==> src/rtl/uart_pkg.sv <==
// Shared UART definitions: FSM state encoding, default line rate and widths.
package uart_pkg;

   localparam int unsigned CLKS_PER_BIT_DEF = 100;   // 1000 kbps at 100 MHz
   localparam int unsigned CNT_W            = 16;    // bit-period counter width
   localparam int unsigned DATA_W           = 8;     // payload byte width
   localparam int unsigned IDX_W            = 3;     // data bit index width

   typedef enum logic [1:0] {
      IDLE  = 2'd0,
      START = 2'd1,
      DATA  = 2'd2,
      STOP  = 2'd3
   } tx_state_t;

endpackage

==> src/rtl/tx_uart_module_if.sv <==
// Transmit request/status bundle between a byte source and the UART transmitter.
//   TX_En      : one-cycle send request (source -> tx)
//   TX_Data    : byte to send, sampled on the accepting edge (source -> tx)
//   TX_Pin_Out : serial line, idle high (tx -> line)
//   TX_Busy    : frame in progress (tx -> source)
//   TX_Done    : one-cycle end-of-frame pulse (tx -> source)
interface tx_uart_module_if;
   import uart_pkg::*;

   logic              TX_En;
   logic [DATA_W-1:0] TX_Data;
   logic              TX_Pin_Out;
   logic              TX_Busy;
   logic              TX_Done;

   modport master (
      output TX_En, TX_Data,
      input  TX_Pin_Out, TX_Busy, TX_Done
   );

   modport slave (
      input  TX_En, TX_Data,
      output TX_Pin_Out, TX_Busy, TX_Done
   );

endinterface

==> src/rtl/tx_bps_module.sv <==
// Bit-period counter: counts while Count_Sig is high and raises BPS_CLK in the
// last cycle of every bit period (count == CLKS_PER_BIT-1), then wraps to 0.
//   CLK       : system clock
//   RSTn      : asynchronous active-low reset
//   Count_Sig : count enable (TX_Busy); counter held at 0 while low
//   BPS_CLK   : end-of-bit strobe
module tx_bps_module
   import uart_pkg::*;
#(
   parameter int unsigned CLKS_PER_BIT = CLKS_PER_BIT_DEF
) (
   input  logic CLK,
   input  logic RSTn,
   input  logic Count_Sig,
   output logic BPS_CLK
);

   logic [CNT_W-1:0] cnt_q;

   // Strobe is a decode of the count so the FSM sees it in the same cycle.
   assign BPS_CLK = (cnt_q == CNT_W'(CLKS_PER_BIT - 1));

   always_ff @(posedge CLK or negedge RSTn) begin
      if (!RSTn) begin
         cnt_q <= '0;
      end else if (!Count_Sig || BPS_CLK) begin
         cnt_q <= '0;
      end else begin
         cnt_q <= cnt_q + CNT_W'(1);
      end
   end

endmodule

==> src/rtl/tx_uart_module.sv <==
// UART transmitter: 8N1 (or 8N2) framing, LSB first, each bit CLKS_PER_BIT cycles.
//   CLK   : system clock
//   RSTn  : asynchronous active-low reset
//   bus   : slave side of tx_uart_module_if (TX_En/TX_Data in; TX_Pin_Out,
//           TX_Busy, TX_Done out, all registered)
module tx_uart_module
   import uart_pkg::*;
#(
   parameter int unsigned CLKS_PER_BIT = CLKS_PER_BIT_DEF,
   parameter int unsigned STOP_BITS    = 1
) (
   input  logic                    CLK,
   input  logic                    RSTn,
   tx_uart_module_if.slave         bus
);

   // Value of the stop counter during the final stop bit.
   localparam logic LAST_STOP = 1'(STOP_BITS - 1);

   tx_state_t         state_q, state_d;
   logic [DATA_W-1:0] shift_q, shift_d;
   logic [IDX_W-1:0]  idx_q,   idx_d;
   logic              stop_q,  stop_d;
   logic              pin_q,   pin_d;
   logic              busy_q,  busy_d;
   logic              done_q,  done_d;
   logic              bps_clk;

   tx_bps_module #(
      .CLKS_PER_BIT (CLKS_PER_BIT)
   ) u_bps (
      .CLK       (CLK),
      .RSTn      (RSTn),
      .Count_Sig (busy_q),
      .BPS_CLK   (bps_clk)
   );

   // State and output registers.
   always_ff @(posedge CLK or negedge RSTn) begin
      if (!RSTn) begin
         state_q <= IDLE;
         shift_q <= '0;
         idx_q   <= '0;
         stop_q  <= 1'b0;
         pin_q   <= 1'b1;
         busy_q  <= 1'b0;
         done_q  <= 1'b0;
      end else begin
         state_q <= state_d;
         shift_q <= shift_d;
         idx_q   <= idx_d;
         stop_q  <= stop_d;
         pin_q   <= pin_d;
         busy_q  <= busy_d;
         done_q  <= done_d;
      end
   end

   // Next-state and next-output logic; all transitions after IDLE wait for the strobe.
   always_comb begin
      state_d = state_q;
      shift_d = shift_q;
      idx_d   = idx_q;
      stop_d  = stop_q;
      pin_d   = pin_q;
      busy_d  = busy_q;
      done_d  = 1'b0;

      unique case (state_q)
         IDLE: begin
            pin_d  = 1'b1;
            busy_d = 1'b0;
            if (bus.TX_En) begin
               shift_d = bus.TX_Data;
               busy_d  = 1'b1;
               pin_d   = 1'b0;
               state_d = START;
            end
         end
         START: begin
            if (bps_clk) begin
               pin_d   = shift_q[0];
               idx_d   = '0;
               state_d = DATA;
            end
         end
         DATA: begin
            if (bps_clk) begin
               if (idx_q != IDX_W'(DATA_W - 1)) begin
                  // Bit 1 of the current shift value is the next bit on the line.
                  shift_d = shift_q >> 1;
                  pin_d   = shift_q[1];
                  idx_d   = idx_q + IDX_W'(1);
               end else begin
                  pin_d   = 1'b1;
                  stop_d  = 1'b0;
                  state_d = STOP;
               end
            end
         end
         STOP: begin
            if (bps_clk) begin
               if (stop_q != LAST_STOP) begin
                  stop_d = stop_q + 1'b1;
               end else begin
                  busy_d  = 1'b0;
                  done_d  = 1'b1;
                  state_d = IDLE;
               end
            end
         end
         default: state_d = IDLE;
      endcase
   end

   assign bus.TX_Pin_Out = pin_q;
   assign bus.TX_Busy    = busy_q;
   assign bus.TX_Done    = done_q;

endmodule

==> src/flat_wrapper.sv <==
// flat-port wrapper written by rule: the top's interface ports become plain ports
module tx_uart_module_flat import uart_pkg::*;
#(
   parameter int unsigned CLKS_PER_BIT = CLKS_PER_BIT_DEF,
   parameter int unsigned STOP_BITS    = 1
)
  (CLK, RSTn, bus_TX_En, bus_TX_Data, bus_TX_Pin_Out, bus_TX_Busy, bus_TX_Done);
  tx_uart_module_if bus_i ();
  input  logic CLK;
  input  logic RSTn;
  input wire logic [$bits(bus_i.TX_En)-1:0] bus_TX_En;
  input wire logic [$bits(bus_i.TX_Data)-1:0] bus_TX_Data;
  output wire logic [$bits(bus_i.TX_Pin_Out)-1:0] bus_TX_Pin_Out;
  output wire logic [$bits(bus_i.TX_Busy)-1:0] bus_TX_Busy;
  output wire logic [$bits(bus_i.TX_Done)-1:0] bus_TX_Done;
  assign bus_i.TX_En = bus_TX_En;
  assign bus_i.TX_Data = bus_TX_Data;
  assign bus_TX_Pin_Out = bus_i.TX_Pin_Out;
  assign bus_TX_Busy = bus_i.TX_Busy;
  assign bus_TX_Done = bus_i.TX_Done;
  tx_uart_module #(.CLKS_PER_BIT(CLKS_PER_BIT), .STOP_BITS(STOP_BITS)) u_core (.CLK(CLK), .RSTn(RSTn), .bus(bus_i));
endmodule
==> config.mk <==
export PLATFORM = asap7
export DESIGN_NAME = tx_uart_module_flat
export DESIGN_NICKNAME = d
export VERILOG_FILES = /design/src/rtl/uart_pkg.sv /design/src/rtl/tx_uart_module_if.sv /design/src/rtl/tx_bps_module.sv /design/src/rtl/tx_uart_module.sv /design/src/flat_wrapper.sv
export SDC_FILE = /design/constraint.sdc
export NUM_CORES = 1
export LEC_CHECK = 0
export BUFFER_PORTS_ARGS = -buffer_cell BUFx2_ASAP7_75t_R
export CORE_MARGIN = 3
export CORE_UTILIZATION = 55
export CORNER = BC
export CTS_BUF_LIST = BUFx2_ASAP7_75t_R
export CTS_CLUSTER_DIAMETER = 30
export DETAILED_ROUTE_END_ITERATION = 12
export PLACE_DENSITY_LB_ADDON = 0.3
export SYNTH_ARGS = -nofsm -noshare
export SYNTH_HDL_FRONTEND = slang
export SYNTH_SLANG_ARGS = --single-unit
==> constraint.sdc <==
# times in ps, capacitances in fF
create_clock -name CLK -period 610 [get_ports CLK]
set_input_delay 122 -clock CLK [delete_from_list [all_inputs] [get_ports CLK]]
set_output_delay 122 -clock CLK [all_outputs]
set_load 5 [all_outputs]
# == Yosys cells after proc, flatten, opt, wreduce, memory -nomap -nowiden ==
# Cells that the tools add are included.
# totals
regBits,33
latchBits,0
ram_bits,0
mem_bits_ro,0
in_bits,11
out_inout_bits,3
wordCells,70
memories,0
# op_classes
add_sub_neg,3
mul,0
n_div,0
n_lt_le_gt_ge,0
n_eq_ne,12
shifts,0
muxes,33
bitwise_logic,0
n_reduce_logical,14
# op_table
op,n
8-bit 2-to-1 mux,3
"16-bit by 1-bit adder with 16-bit output, second input constant",1
"16-bit by 7-bit == test with 1-bit output, second input constant",1
16-bit 2-to-1 mux,1
8-bit case mux with 2 select lines,1
1-bit 2-to-1 mux,14
2-bit 2-to-1 mux,6
"2-bit inequality test, second input constant",6
4-bit AND reduction,3
3-bit 2-to-1 mux,3
2-bit case mux with 4 select lines,1
2-bit nonzero test,4
3-bit case mux with 2 select lines,1
3-bit AND reduction,2
6-bit AND reduction,1
"2-bit == test, second input constant",2
1-bit case mux with 2 select lines,2
"3-bit by 1-bit adder with 3-bit output, second input constant",1
"3-bit inequality test, second input constant",1
1-bit case mux with 3 select lines,1
3-bit nonzero test,1
"2-bit by 1-bit == test with 1-bit output, second input constant",1
2-bit zero test,1
"2-bit by 1-bit inequality test with 1-bit output, second input constant",1
other kinds (3),3

# == Longest topological paths before layout ==
# Gate-level depths: netlist of run 1.
# depth
ltp_word,4
ltp_mapped,6

# == Hierarchy ==
# Synthesis of run 1 repeated with hierarchy kept, for this count alone.
# hier_totals
hier_cells,174
hier_area_um2,26.361
# modules_own_cells
mod,instances,cells_per_inst,area_each_um2,seq_area_each_um2
tx_uart_module,1,95,13.997,6.065
tx_bps_module,1,79,12.364,6.065

# == Worst setup path after synthesis of run 1 ==
# OpenSTA, ideal clock, no wires.
# synth_path
path_type,flip-flop to flip-flop
start,register u_core.u_bps.cnt_q[1]
end,register u_core.u_bps.cnt_q[15]
setup_time_ps,14.6
t_arrival_ps,219.3
t_required_ps,595.4
setup_slack_ps,376.1
stages_incl_launch_ff,7
synth_period_minus_slack_ps,233.9
path_cell_list,DFFASRHQNx1 OR5x1 BUFx3 OR4x2 OR5x1 XOR2x2 AND2x4
# synth_via
elab_chain_len,3
elab_cells_between_ends,4
# synth_rtl
item,line,rtl
"start, declared",tx_bps_module.sv:18,logic [CNT_W-1:0] cnt_q;
"start signal, assigned",tx_bps_module.sv:29,cnt_q <= cnt_q + CNT_W'(1);
"parallel branches: the longest is 2 deep, another holds 16-bit by 1-bit adder with 16-bit output",--,
16-bit 2-to-1 mux (*),tx_bps_module.sv:26,end else if (!Count_Sig || BPS_CLK) begin
# Mark *: on every way between the ends.
# A chain may end at the register's enable or synchronous reset.

# == Final worst setup path of run 1 ==
# layout_path
start,register u_core.state_q[1]
end,register u_core.shift_q[7]
# layout_via
elab_chain_len,3
elab_cells_between_ends,8
# layout_rtl
item,line,rtl
"start, declared",tx_uart_module.sv:20,"tx_state_t state_q, state_d;"
"start signal, assigned",tx_uart_module.sv:49,state_q <= state_d;
2-bit == test / 2-bit zero test (equally long branches),tx_uart_module.sv:69,unique case (state_q)
2-bit by 1-bit inequality test with 1-bit output (no source line) (tied with other cells),--,
4-bit AND reduction (no source line),--,
"end signal, assigned",tx_uart_module.sv:50,shift_q <= shift_d;
"end, declared",tx_uart_module.sv:21,"logic [DATA_W-1:0] shift_q, shift_d;"
# Parallel ways exist; a longest one is shown, timed or not.

==> metrics.md, run 1 <==
| Metric | Value |
|---|---|
| Crit path launch | `u_core.state_q[1]` |
| YS warnings | `1` |
| Routed WL | `448 um` |
| Routability cong. | `around 0.5` |
| Combinational power share | `6.5%` |
| Initial Util | `between 50% and 60%` |
| Dominant cell type by area after synthesis | `DFFASRHQNx1` |
| CP Class | `reg2reg` |
| Top cell type's share of synthesized area | `between 40 and 50%` |
| Sink Count | `32` |
| Congestion Overflow GR | `0` |
| Post-synth top flop | `DFFASRHQNx1` |
| RSZ-0062 raised after global routing | `false` |
| Clk pwr share | `about 43%` |
| Post-synthesis register bit count | `32` |
| Register share of total power | `about half` |
| Routed len/inst | `~1.7 um` |
| Power Density | `3370 mW/mm^2` |
| Root buffer cell | `BUFx2` |
| Routed M3 length | `209 um` |
| Antenna Cells | `0` |
| M2 wire length | `about 160 um` |
| Status | `finished, final reports clean` |
| Clock skew | `~3.5 ps` |
| Fin. Hold Viols | `0` |
| Ratio of cells with drive above 1 in the final layout | `between 20% and 30%` |
| Leakage | `between 10 and 15 nW` |
| Pin count of the biggest net entering global routing | `33` |
| Slew @ Worst Pin | `between 100 and 150 ps` |
| Post-synth top cells | `DFFASRHQNx1 (32), AND3x1 (19), NAND2x1 (18)` |
| Hold Path Sink | `u_core.shift_q[3]` |
| Synth Cell Area | `about 25 sq um` |
| Critical path required time | `around 630 ps` |
| First-pass GRT wire length | `between 700 and 800 um` |
| Input/output buffers | `13` |
| M4 Routed Length | `~56 um` |
| Min-Delay Startpoint | `u_core.shift_q[3]` |
| Post-synthesis cell count | `between 150 and 200` |
| Drc violations | `0` |
| DR vias/cell | `between 6 and 7` |
| Max Clk Rate | `between 3000 and 4000 MHz` |
| Design Power | `around 0.097 mW` |
| Final setup viols | `0` |
| Net Switching | `about 0.030 mW` |
| Post-CTS resize count | `0` |
| Vias post-DR | `roughly 1700` |
| Post-route setup slack | `between 300 and 400 ps` |
| TritonCTS clock tree | `done` |
| Core ar. | `approximately 43 sq um` |
| Reg-to-reg endpoint | `u_core.shift_q[7]` |
| First DRT Iteration DRCs | `between 60 and 70` |
| Most common cell in the netlist | `DFFASRHQNx1` |
| Critical Path AT | `between 200 and 300 ps` |
| # IOs | `14` |
| Final Util | `about two thirds` |
| Die area | `approximately 160 sq um` |
| DRT antenna net count | `0` |
| P_int | `0.0670 mW` |
| Postcts setup bufs | `0` |
| R2R Setup Slk | `about 350 ps` |
| Max-slew violation count | `0` |
| Row cnt | `24` |
| Hpwl dp | `344 um` |
| Pre-Repair DR Iteration Count | `4` |
| Relative slew margins | `67.1%` |
| Max rail drop VDD | `roughly 0.00077 V` |
| Die W | `around 13 um` |
| Final critical-path required period | `approximately 260 ps` |
| Worst Path Max Fanout | `11` |
| # H-tree levels | `2` |
| Total CTS buffers | `5` |
| Die Height | `~13 um` |
| Synthesized area per cell | `approximately 0.15 sq um` |
| Global Route Usage Sum | `3.48%` |
| CTS clock-pin slew for the worst setup and hold paths | `just under 20 ps` |
| Post-synthesis sequential area ratio | `between 40% and 50%` |
| R2r worst-path depth | `5` |
| Worst r2r src | `u_core.state_q[1]` |
| Tcrit/Tclk final | `41.8%` |
| Worst Hold Path Cells | `1` |
| Cts hold-fix bufs | `0` |
| Area Growth Syn to Fin | `15.6%` |
| Ys async rst share | `100%` |
| Largest cells by area after synthesis | `DFFASRHQNx1 (49%), AND3x1 (6.7%), NAND2x1 (6.3%)` |
| Worst slack, placed | `~360 ps` |
| CP startpoint kind | `flip-flop` |
| Layout Nets | `~220` |
| Worst skew pair latency | `37 ps` |
| Critical path capture point type | `flip-flop` |
| Switching Fraction | `between 30% and 40%` |
| Setup TNS | `0 ps` |
| Post-synthesis cell type count | `35` |
| Type of the tightest min-delay check | `reg2reg` |
| Vias in the first global route | `1552` |
| CTS max path bufs | `2` |
| Max cap viols | `0` |
==> power by group through the flow <==
| stage | clock network (mW) | logic (mW) | registers [mW] |
|---|---|---|---|
| 2_1_floorplan | 0 | 0.00295 | 0.0511 |
| 3_3_place_gp | 0 | 0.00607 | 0.0511 |
| 3_5_place_dp | 0 | 0.00617 | 0.0511 |
| 4_1_cts | 0.0420 | 0.00618 | 0.0495 |
| 5_1_grt | 0.0444 | 0.00670 | 0.0495 |
| 6_report | 0.0413 | 0.00627 | 0.0495 |
==> metal layers <==
metal,track usage (%),up-vias,part of all wire (%)
M1,-,641,-
M2,7.49,927,35
M3,6.09,127,47
M4,1.82,22,13
M5,1.73,0,5.1
M6,0,0,0
M7,0,-,0
==> per-stage QoR <==
step                      hold WS (ps)  instance area (sq um)  cells
after floorplan                   37.8                   26.2    197
after global placement            39.6                   28.2    253
after global routing              41.2                   28.8    261
after detailed placement          39.7                   28.2    253
after CTS                         39.7                   28.8    261
final                             39.5                   28.8    261
==> state kept, by name (all words and copies together), names as in the netlist <==
name                   count
u_core.u_bps.cnt_q        16
u_core.bus.TX_Busy         1
u_core.state_q             2
u_core.bus.TX_Done         1
u_core.idx_q               3
u_core.bus.TX_Pin_Out      1
u_core.shift_q             8
==> worst max-delay path: stages, from the launching register on <==
cell         delay, ps
DFFASRHQNx1         69
INVx1               42
NAND2x1             31
AO21x1              37
NAND2x1             35
AO32x1              27
==> layout make-up <==
class                           instances  area (sq um)
Clock buffer                            7         0.510
Clock inverter                          1        0.0583
Fill cell                             215          14.6
Inverter                               15         0.656
Multi-Input combinational cell        113          11.7
Sequential cell                        32          12.1
Tap cell                               48          1.40
Tie cell                               32          1.40
Timing Repair Buffer                   13         0.948
==> worst max-delay path by stage <==
stage | to | slack, ps
after detailed placement | u_core.shift_q[7] | 360
after CTS | bus_TX_Busy | 357
final | u_core.shift_q[7] | 355
after global placement | u_core.shift_q[7] | 367
after floorplan | u_core.u_bps.cnt_q[15] | 376
after global routing | u_core.shift_q[7] | 348
==> kinds of logic (layout without fill, tap and decap cells) <==
kind of cell               after synthesis  in the layout  share of synthesized area, %
and+or+nand+nor                         77             77                          29.3
DFF                                     32             32                          48.7
AOI/OAI and AO/OA                       31             31                          14.5
buffers and inverters                   20             36                          4.16
xor gates and xnor gates                 4              4                          2.58
adders and majority gates                1              1                         0.527
other                                    1             32                         0.176
==> placed cells by master, fill, tap and decap left out <==
cell         netlist  routed
AND2x2             6       6
AND2x4             1       1
AND3x1            19      19
AND4x1             6       6
AND5x1             1       1
AO211x2            1       1
AO21x1             8       8
AO221x1            1       1
AO22x1             1       1
AO32x1             2       2
AOI21x1            5       5
AOI221x1           1       1
AOI22x1            1       1
BUFx2              4      20
DFFASRHQNx1       32      32
INVx1             15      15
INVx2              0       1
MAJx2              1       1
NAND2x1           18      18
NOR2x1             3       3
NOR3x1             1       1
OA211x2            2       2
OA21x2             6       6
OA22x2             1       1
OAI21x1            2       2
OR2x2              3       3
OR2x4              2       2
OR3x1              9       9
OR3x4              3       3
OR4x1              1       1
OR4x2              2       2
OR5x1              2       2
TIEHIx1            1      32
XNOR2x2            1       1
XOR2x2             3       3
(Power assumes the default switching activity.)
==> run 2, diff against run 1 <==
==> constraint.sdc (replaced) <==
# times in ps, capacitances in fF
create_clock -name CLK -period 270 [get_ports CLK]
set_input_delay 54 -clock CLK [delete_from_list [all_inputs] [get_ports CLK]]
set_output_delay 54 -clock CLK [all_outputs]
set_load 5 [all_outputs]
==> run 2 against run 1 <==
Cell area increased by 0.66%. Critical path type unchanged. Hold slack got worse by 9.3 ps. Die area unchanged. Sequential power increased by 130%. Via count about the same. Register-to-register slack got worse by 310 ps. First-iteration DRC count decreased by 21%. Power increased by 120%. Combinational power increased by 120%.
==> metrics.md, run 2 (synthesized netlist as in run 1, its figures left out) <==
| Metric | Value |
|---|---|
| Die Height | `around 13 um` |
| TritonCTS clock tree | `done` |
| DR vias/cell | `roughly 6.5` |
| Tcrit/Tclk final | `between 80 and 90%` |
| Pre-Repair DR Iteration Count | `3` |
| Type of the tightest min-delay check | `in2reg` |
| Pin count of the biggest net entering global routing | `33` |
| Core ar. | `43.4 sq um` |
| Clk pwr share | `about two fifths` |
| Root buffer cell | `BUFx2` |
| Total CTS buffers | `5` |
| Congestion Overflow GR | `0` |
| Routed len/inst | `between 1.5 and 2 um` |
| Global Route Usage Sum | `under 10%` |
| Routability cong. | `around 0.49` |
| Largest register FFs | `16` |
| Reg-to-reg endpoint | `u_core.u_bps.cnt_q[15]` |
| Vias in the first global route | `1623` |
| Initial Util | `between 50% and 60%` |
| Postcts setup bufs | `0` |
| Fin. Hold Viols | `0` |
| Critical path cell sequence | `OR5x1, OR4x2, OR5x1, XOR2x2, AND2x4` |
| Slew @ Worst Pin | `104 ps` |
| Final critical-path required period | `227 ps` |
| Min-Delay Startpoint | `bus_TX_Data[7]` |
| # IOs | `14` |
| Input/output buffers | `13` |
| P_int | `between 0.1 and 0.15 mW` |
| Layout Nets | `~230` |
| Hold Path Sink | `u_core.shift_q[7]` |
| Die area | `~160 sq um` |
| Critical path capture point type | `flip-flop` |
| Net Switching | `0.0665 mW` |
| Row cnt | `24` |
| Max rail drop VDD | `approximately 0.0018 V` |
| Max incr delay on CP | `roughly 60 ps` |
| R2r worst-path depth | `5` |
| Hpwl dp | `between 300 and 400 um` |
| Crit path buf inv count | `0` |
| Leakage | `15.2 nW` |
| Combinational power share | `under 10%` |
| DRT antenna net count | `0` |
| Vias post-DR | `between 1500 and 2000` |
| Setup TNS | `0 ps` |
| Worst Hold Path Cells | `2` |
| Crit-path slowest cell | `DFFASRHQNx1` |
| Area Growth Syn to Fin | `16.4%` |
| Critical Path AT | `roughly 250 ps` |
| Sink Count | `32` |
| Max Clk Rate | `approximately 4400 MHz` |
| Max-slew violation count | `0` |
| Clock skew | `~3.5 ps` |
| Biggest register | `u_core.u_bps.cnt_q` |
| CTS clock-pin slew for the worst setup and hold paths | `21 ps` |
| Power Density | `~7400 mW/mm^2` |
| # H-tree levels | `2` |
| Cell count after placement | `~260` |
| Status | `finished, final reports clean` |
| Routed WL | `between 400 and 500 um` |
| Critical path required time | `roughly 300 ps` |
| Worst skew pair latency | `~37 ps` |
| Max cap viols | `0` |
| Post-CTS resize count | `0` |
| Switching Fraction | `a little under a third` |
| Drc violations | `0` |
| Cts hold-fix bufs | `0` |
| Ratio of cells with drive above 1 in the final layout | `between 20% and 30%` |
| Top delay family on crit path | `simple AND/OR/NAND/NOR gates` |
| Die W | `12.7 um` |
| Final setup viols | `0` |
| R2R Setup Slk | `approximately 43 ps` |
| RSZ-0062 raised after global routing | `false` |
| First-pass GRT wire length | `733 um` |
| Top flop regs | `u_core.u_bps.cnt_q: 16 flops, u_core.shift_q: 8 flops, u_core.idx_q: 3 flops` |
| Final Instance Count excl. Fillers | `roughly 260` |
| Most frequent CP cell | `OR5x1` |
| Worst r2r src | `u_core.u_bps.cnt_q[0]` |
| CP startpoint kind | `flip-flop` |
| Register share of total power | `a little over half` |
| CTS max path bufs | `2` |
| CP Class | `reg2reg` |
| Relative slew margins | `about two thirds` |
| Worst Path Max Fanout | `6` |
| Commonest non-fill, non-tap cells in the layout | `DFFASRHQNx1 (32), TIEHIx1 (32), AND3x1 (19), BUFx2 (19), NAND2x1 (18)` |
| Antenna Cells | `0` |
| First DRT Iteration DRCs | `50` |
-- run 2: power groups by stage --
| stage | combinational [mW] | clock [mW] | sequential [mW] |
|---|---|---|---|
| floorplan | 0.00666 | 0 | 0.115 |
| global placement | 0.0136 | 0 | 0.116 |
| detailed placement | 0.0138 | 0 | 0.116 |
| CTS | 0.0138 | 0.0890 | 0.112 |
| global route | 0.0151 | 0.0937 | 0.112 |
| finish | 0.0140 | 0.0875 | 0.112 |
-- run 2: layout make-up --
cell class	count	area, sq um
clock buffer	6	0.437
clock inverter	1	0.0583
fill	203	14.4
inverter	15	0.656
multi-input combinational	113	11.7
sequential	32	12.1
tap	48	1.40
tie	32	1.40
timing repair buffer	16	1.21
-- run 2: metrics by stage --
stage                     power (mW)  hold slack, ps  util, %  cell area, sq um  worst slack, ps
after detailed placement       0.129            39.3     65.6              28.5             45.2
after global routing           0.221            28.3     66.8              29.0             38.8
after CTS                      0.215            29.3     66.8              29.0             41.9
after floorplan                0.122            28.2        -              26.2             36.1
after global placement         0.129            38.8     65.6              28.5             48.3
final                          0.213            30.1     66.8              29.0             43.0
-- run 2: worst max-delay path by stage --
stage                          start                     end  slack, ps  cells after the start
4_1_cts        u_core.u_bps.cnt_q[1]  u_core.u_bps.cnt_q[15]         42                      5
6_report       u_core.u_bps.cnt_q[0]  u_core.u_bps.cnt_q[15]         43                      5
2_1_floorplan  u_core.u_bps.cnt_q[1]  u_core.u_bps.cnt_q[15]         36                      6
3_5_place_dp   u_core.u_bps.cnt_q[1]  u_core.u_bps.cnt_q[15]         45                      5
3_3_place_gp   u_core.u_bps.cnt_q[1]  u_core.u_bps.cnt_q[15]         48                      5
5_1_grt        u_core.u_bps.cnt_q[0]  u_core.u_bps.cnt_q[15]         39                      5
-- run 2: worst reg2reg max path: cells and delay by family (launching register included) --
kind | cells | stage delay [ps]
xor+xnor | 1 | 27
flops | 1 | 60
simple gates | 4 | 129
-- run 2: metal layers --
layer,wire length (um),vias up,global-route usage (%)
M3,201,107,5.88
M2,159,939,7.41
M6,0,0,0
M1,-,646,-
M5,25,0,1.48
M4,49,24,1.85
M7,0,-,0
